`src/rtl/instr_fetch_unit.sv`:
```
// -----------------------------------------------------------------------------
// instr_fetch_unit
//   Front-end sequencer. Holds the program counter, reads a synchronous
//   instruction memory (1-cycle read latency) and hands each word to the decode
//   stage under a valid/ready handshake. Branch redirects are taken on accept.
//   The program ends when a HALT_WORD or the word at LAST_ADDR is accepted
//   without a branch.
//
//   Fetch cadence: REQ (address out) -> WAIT (data returns) -> VALID (held).
//   The cadence gives one instruction per 3 cycles at best.
//
// Ports:
//   clk            rising-edge clock
//   reset_n        asynchronous active-low reset
//   start          pulse; starts fetching at START_ADDR (IDLE/DONE only)
//   imem_addr      instruction memory read address (always equals pc)
//   imem_rdata     instruction memory data, one cycle after imem_addr
//   instr          instruction word to the decoder, stable while instr_valid
//   instr_valid    instr holds a fetched word
//   instr_ready    decoder accepts instr this cycle
//   branch_taken   accepted instruction redirects the PC (sampled on accept)
//   branch_target  absolute redirect address (sampled on accept)
//   pc             address of the word in instr / being fetched
//   done           program finished; held until start or reset
//   retired_count  (IFU_RETIRE_COUNT_EN only) saturating count of accepts
//                  since the last honoured start
//
// Optional feature macro: IFU_RETIRE_COUNT_EN
// -----------------------------------------------------------------------------
module instr_fetch_unit #(
   parameter int unsigned     PC_W       = 10,
   parameter int unsigned     IW         = 9,
   parameter logic [PC_W-1:0] START_ADDR = '0,
   parameter logic [PC_W-1:0] LAST_ADDR  = '1,
   parameter logic [IW-1:0]   HALT_WORD  = '1
) (
   input  logic            clk,
   input  logic            reset_n,
   input  logic            start,
   output logic [PC_W-1:0] imem_addr,
   input  logic [IW-1:0]   imem_rdata,
   output logic [IW-1:0]   instr,
   output logic            instr_valid,
   input  logic            instr_ready,
   input  logic            branch_taken,
   input  logic [PC_W-1:0] branch_target,
   output logic [PC_W-1:0] pc,
   output logic            done
`ifdef IFU_RETIRE_COUNT_EN
   ,
   output logic [31:0]     retired_count
`endif
);

   typedef enum logic [2:0] {
      S_IDLE,
      S_REQ,
      S_WAIT,
      S_VALID,
      S_DONE
   } state_t;

   state_t          state_q;
   logic [PC_W-1:0] pc_q;
   logic [IW-1:0]   instr_q;
   logic            valid_q;
   logic            done_q;

   logic            accept;
   logic [PC_W-1:0] pc_inc_d;

   // valid_q is only ever high in VALID, so it doubles as the state qualifier
   assign accept   = valid_q && instr_ready;
   // Natural PC_W-bit wrap: the top address rolls over to 0
   assign pc_inc_d = pc_q + PC_W'(1);

   always_ff @(posedge clk or negedge reset_n) begin
      if (!reset_n) begin
         state_q <= S_IDLE;
         pc_q    <= START_ADDR;
         instr_q <= '0;
         valid_q <= 1'b0;
         done_q  <= 1'b0;
      end else begin
         case (state_q)
            S_IDLE: begin
               if (start) begin
                  pc_q    <= START_ADDR;
                  state_q <= S_REQ;
               end
            end
            // imem_addr is pc_q; memory samples it at the end of this cycle
            S_REQ: begin
               state_q <= S_WAIT;
            end
            S_WAIT: begin
               instr_q <= imem_rdata;
               valid_q <= 1'b1;
               state_q <= S_VALID;
            end
            S_VALID: begin
               if (accept) begin
                  valid_q <= 1'b0;
                  // Halt outranks both a branch and the last-address stop
                  if (instr_q == HALT_WORD) begin
                     done_q  <= 1'b1;
                     state_q <= S_DONE;
                  end else if (branch_taken) begin
                     pc_q    <= branch_target;
                     state_q <= S_REQ;
                  end else if (pc_q == LAST_ADDR) begin
                     done_q  <= 1'b1;
                     state_q <= S_DONE;
                  end else begin
                     pc_q    <= pc_inc_d;
                     state_q <= S_REQ;
                  end
               end
            end
            S_DONE: begin
               if (start) begin
                  done_q  <= 1'b0;
                  pc_q    <= START_ADDR;
                  state_q <= S_REQ;
               end
            end
            default: begin
               state_q <= S_IDLE;
            end
         endcase
      end
   end

   assign imem_addr   = pc_q;
   assign pc          = pc_q;
   assign instr       = instr_q;
   assign instr_valid = valid_q;
   assign done        = done_q;

`ifdef IFU_RETIRE_COUNT_EN
   logic [31:0] ret_cnt_q;
   logic        start_ok;

   assign start_ok = start && ((state_q == S_IDLE) || (state_q == S_DONE));

   always_ff @(posedge clk or negedge reset_n) begin
      if (!reset_n) begin
         ret_cnt_q <= '0;
      end else if (start_ok) begin
         ret_cnt_q <= '0;
      end else if (accept && (ret_cnt_q != 32'hFFFF_FFFF)) begin
         ret_cnt_q <= ret_cnt_q + 32'd1;
      end
   end

   assign retired_count = ret_cnt_q;
`endif

endmodule

```
`config.mk`:
```
export PLATFORM = ihp-sg13g2
export DESIGN_NAME = instr_fetch_unit
export DESIGN_NICKNAME = d
export VERILOG_FILES = /design/src/rtl/instr_fetch_unit.sv
export SDC_FILE = /design/constraint.sdc
export NUM_CORES = 1
export LEC_CHECK = 0
export ABC_AREA = 1
export BUFFER_PORTS_ARGS = -buffer_cell sg13g2_buf_2
export CORE_UTILIZATION = 51
export CTS_CLUSTER_SIZE = 5
export DETAILED_ROUTE_END_ITERATION = 12
export PLACE_DENSITY = 0.81
export SYNTH_ARGS = -nofsm -noshare
export SYNTH_HDL_FRONTEND = slang
export SYNTH_SLANG_ARGS = --single-unit
export TNS_END_PERCENT = 5
```
`constraint.sdc`:
```
create_clock -name clk -period 1.8 [get_ports clk]
set_input_delay 0.09 -clock clk [delete_from_list [all_inputs] [get_ports clk]]
set_output_delay 0.09 -clock clk [all_outputs]
set_load 0.005 [all_outputs]
```
==> results.md <==
- outcome: completed
- Global Route Metal2 Usage: 17.04%
- final net count: 264
- layout cell share with drive strength beyond 1: 29.41%
- Placed Cells incl. Taps: 230
- type of origin of the critical path: register
- largest net degree at the start of global routing: 9
- post_cts resized: 0
- measured slew at the worst slew-check pin: 0.2309 ns
- GRT Metal4 Usage: 0%
- number of instances in the synthesized netlist: 181
- die outline area: 11160 sq um
- Design Power: 0.002073 W
- number of nets with antenna violations after detailed routing: 0
- clock transition at the registers of the reported paths: 0.05 ns
- remaining global-route overflow: 0
- worst rel slew slack: 90.79%
- initial antenna violation count: 0
- setup slack of the critical path after layout: 0.1512 ns
- Detail Route Metal4 WL: 194 um
- ratio of routed vias to standard cells: 5.416
- via count of the first global-routing pass: 1344
- clock latency on the worst-skew pair: 0.19 ns
- highest ir drop seen on vdd: 6851 uV
- well tap count: 0
- synthesized flop and latch total: 24
- Die W: 105.6 um
- final critical path time including I/O delays and setup: 1.649 ns
- main area contributors after synthesis: sg13g2_dfrbpq_1, sg13g2_nand2_1, sg13g2_a21oi_1, sg13g2_nand3_1, sg13g2_nor2_1
- Synth top area share: 46.22%
- routed length on Metal3: 2.298 mm
- TritonCTS clock tree: built
- clk sinks: 24
- Finished Layout Cells: 238
- fraction of the cycle the final worst path needs: 91.60%
- critical path data arrival time: 1.73 ns
- first-pass GRT wire length: 8.179 mm
- length of the first detailed-routing pass in iterations: 4
- DRT Metal2 WL: 2.573 mm
- synthesized area per cell: 14.05 sq um
- total power per unit cell area: 677.3 nW/um^2
- Critical Path Start: imem_addr[0]
- flip-flop cell with the highest count after synthesis: sg13g2_dfrbpq_1
- library cells used by synthesis: 26
- number of primary I/O pins: 55
- placed wire-length estimate: 4.162 mm
- via count: 1289
- static leakage power: 119.4 nW
- max-cap check violation count: 0
- endpoint required time on the critical path: 1.88 ns
- highest net fanout along the worst path: 6
- worst slack, placed: 0.1650 ns
- beginning of the worst register-to-register path: imem_addr[0]
- gr usage total: 6.757%
- endpoints failing setup: 0
- RR Endpoint: imem_addr[1]
- number of antenna diodes: 0
- routed wirelength normalized by instance count: 21.28 um
- total of buffers placed on input and output ports: 54
- total wirelength of the detailed-routed design: 5.065 mm
- Final Hold Viols: 0
- number of nets in the synthesized netlist: 205
- most common cell in the netlist: sg13g2_nand2_1
- portion of the post-synthesis area used by sequential elements: 46.22%
- die outline height: 105.6 um
- post-synthesis instance area: 2544 sq um
- Clock Skews: 0.006814 ns
- starting density of the core: 53.35%
- commonest cells in the netlist: sg13g2_nand2_1, sg13g2_dfrbpq_1, sg13g2_inv_1
- Metal3 Use GR: 10.76%
- number of warnings reported in the yosys synthesis log: 1
- reg-to-reg slack, setup: 0.15 ns
- Starting DRT DRC Count: 51
- end of the critical path: imem_addr[1]
- Pins Over Slew Limit: 0
- max-fanout violation count: 0
- critical path class: reg2reg
- GRT busiest layer: Metal2
- area of the core region: 4768 sq um
- Peak Freq: 0.6065 GHz
- hold crit path type: in2async
- global placement routability congestion: 0.5440
- Synth area leader: sg13g2_dfrbpq_1
- total CTS buffers: 5
- number of filler cells placed in the layout: 277
- worst hold slack: 0.07644 ns
- number of cells on the worst reg-to-reg path: 11
- count of H-tree levels built during CTS: 2
- endpoint kind of the worst setup timing path: register
- post-synthesis to final-layout area growth: 20.33%
- maximum count of clock buffers along a single path: 2
- library cell used as clock root buffer: sg13g2_buf_4
- drc violations: 0
- number of rows in the core area: 18
[power by group]
group | switching [W] | internal (W)
clock | 0.000109 | 0.000102
combinational | 0.000372 | 0.000354
sequential | 0.000119 | 0.00102
total | 0.000599 | 0.00147
[registers in the layout (all words and copies together), names as in the netlist]
register     flops
instr_valid      1
imem_addr       10
state_q          3
done             1
instr            9
[placed cells by master, fill, tap and decap left out, types with 2 or more instances in the layout]
cell,instances
sg13g2_buf_2,54
sg13g2_nand2_1,32
sg13g2_dfrbpq_1,24
sg13g2_inv_1,19
sg13g2_nor2_1,18
sg13g2_a21oi_1,17
sg13g2_nand3_1,16
sg13g2_buf_1,14
sg13g2_nor3_1,7
sg13g2_mux2_1,5
sg13g2_buf_4,5
sg13g2_nand2_2,4
sg13g2_o21ai_1,4
sg13g2_nand4_1,3
sg13g2_nor2b_1,2
sg13g2_nor3_2,2
sg13g2_nor4_1,2
sg13g2_nand2b_1,2
[logic make-up after synthesis]
kind of cell | Yosys count | synth area share, %
simple gates | 92 | 30.96
buf+inv | 36 | 10.13
flops | 24 | 46.22
compound gates | 23 | 8.559
mux | 5 | 3.566
xor+xnor | 1 | 0.5706
[what timing repair did]
item                                    CTS  global route
endpoints found under the hold margin     0             0
setup buffers                             0             3
endpoints found under the setup margin    0             8
hold buffers                              0             0
[metrics by stage]
stage	utilization [%]	setup TNS (ns)	cell area [sq um]
2_1_floorplan	-	0	2544
3_3_place_gp	62.21	0	2967
3_5_place_dp	62.21	0	2967
6_report	64.19	0	3061
4_1_cts	63.74	0	3039
5_1_grt	64.19	-0.04802	3061
[layout make-up]
cell class              instances  area [sq um]  area share, %
repair buffers                 68         591.5          19.32
multi-input cells             121          1110          36.28
clock buffers                   5         72.58          2.371
flip-flops and latches         24          1176          38.41
inverters                      20         110.7          3.616
[worst max-delay path, stage by stage, from the launching register on]
cell and delay, ns:
sg13g2_dfrbpq_1 0.25, sg13g2_nand2_2 0.10, sg13g2_nor3_2 0.13, sg13g2_nand3_1 0.16, sg13g2_nor3_2 0.14, sg13g2_nand3_1 0.18, sg13g2_nand2_2 0.06, sg13g2_nand3_1 0.16
sg13g2_nand2_2 0.10, sg13g2_buf_1 0.15, sg13g2_nand2_1 0.07, sg13g2_nand2_1 0.03
[how the worst min path moves through the flow]
stage	startpoint	endpoint	slack, ns	depth (start not counted)
floorplan	reset_n	done	0.19	0
global placement	imem_rdata[8]	instr[8]	0.27	3
detailed placement	reset_n	state_q[0]	0.27	1
CTS	reset_n	instr[5]	0.07	1
global route	reset_n	instr[5]	0.06	1
finish	reset_n	instr[5]	0.08	1
[per-layer routing]
metal | up-vias | share of wire [%]
Metal4 | 0 | 3.8
Metal1 | 711 | -
Metal5 | - | 0
Metal2 | 545 | 51
Metal3 | 33 | 45
(Power assumes the default switching activity.)
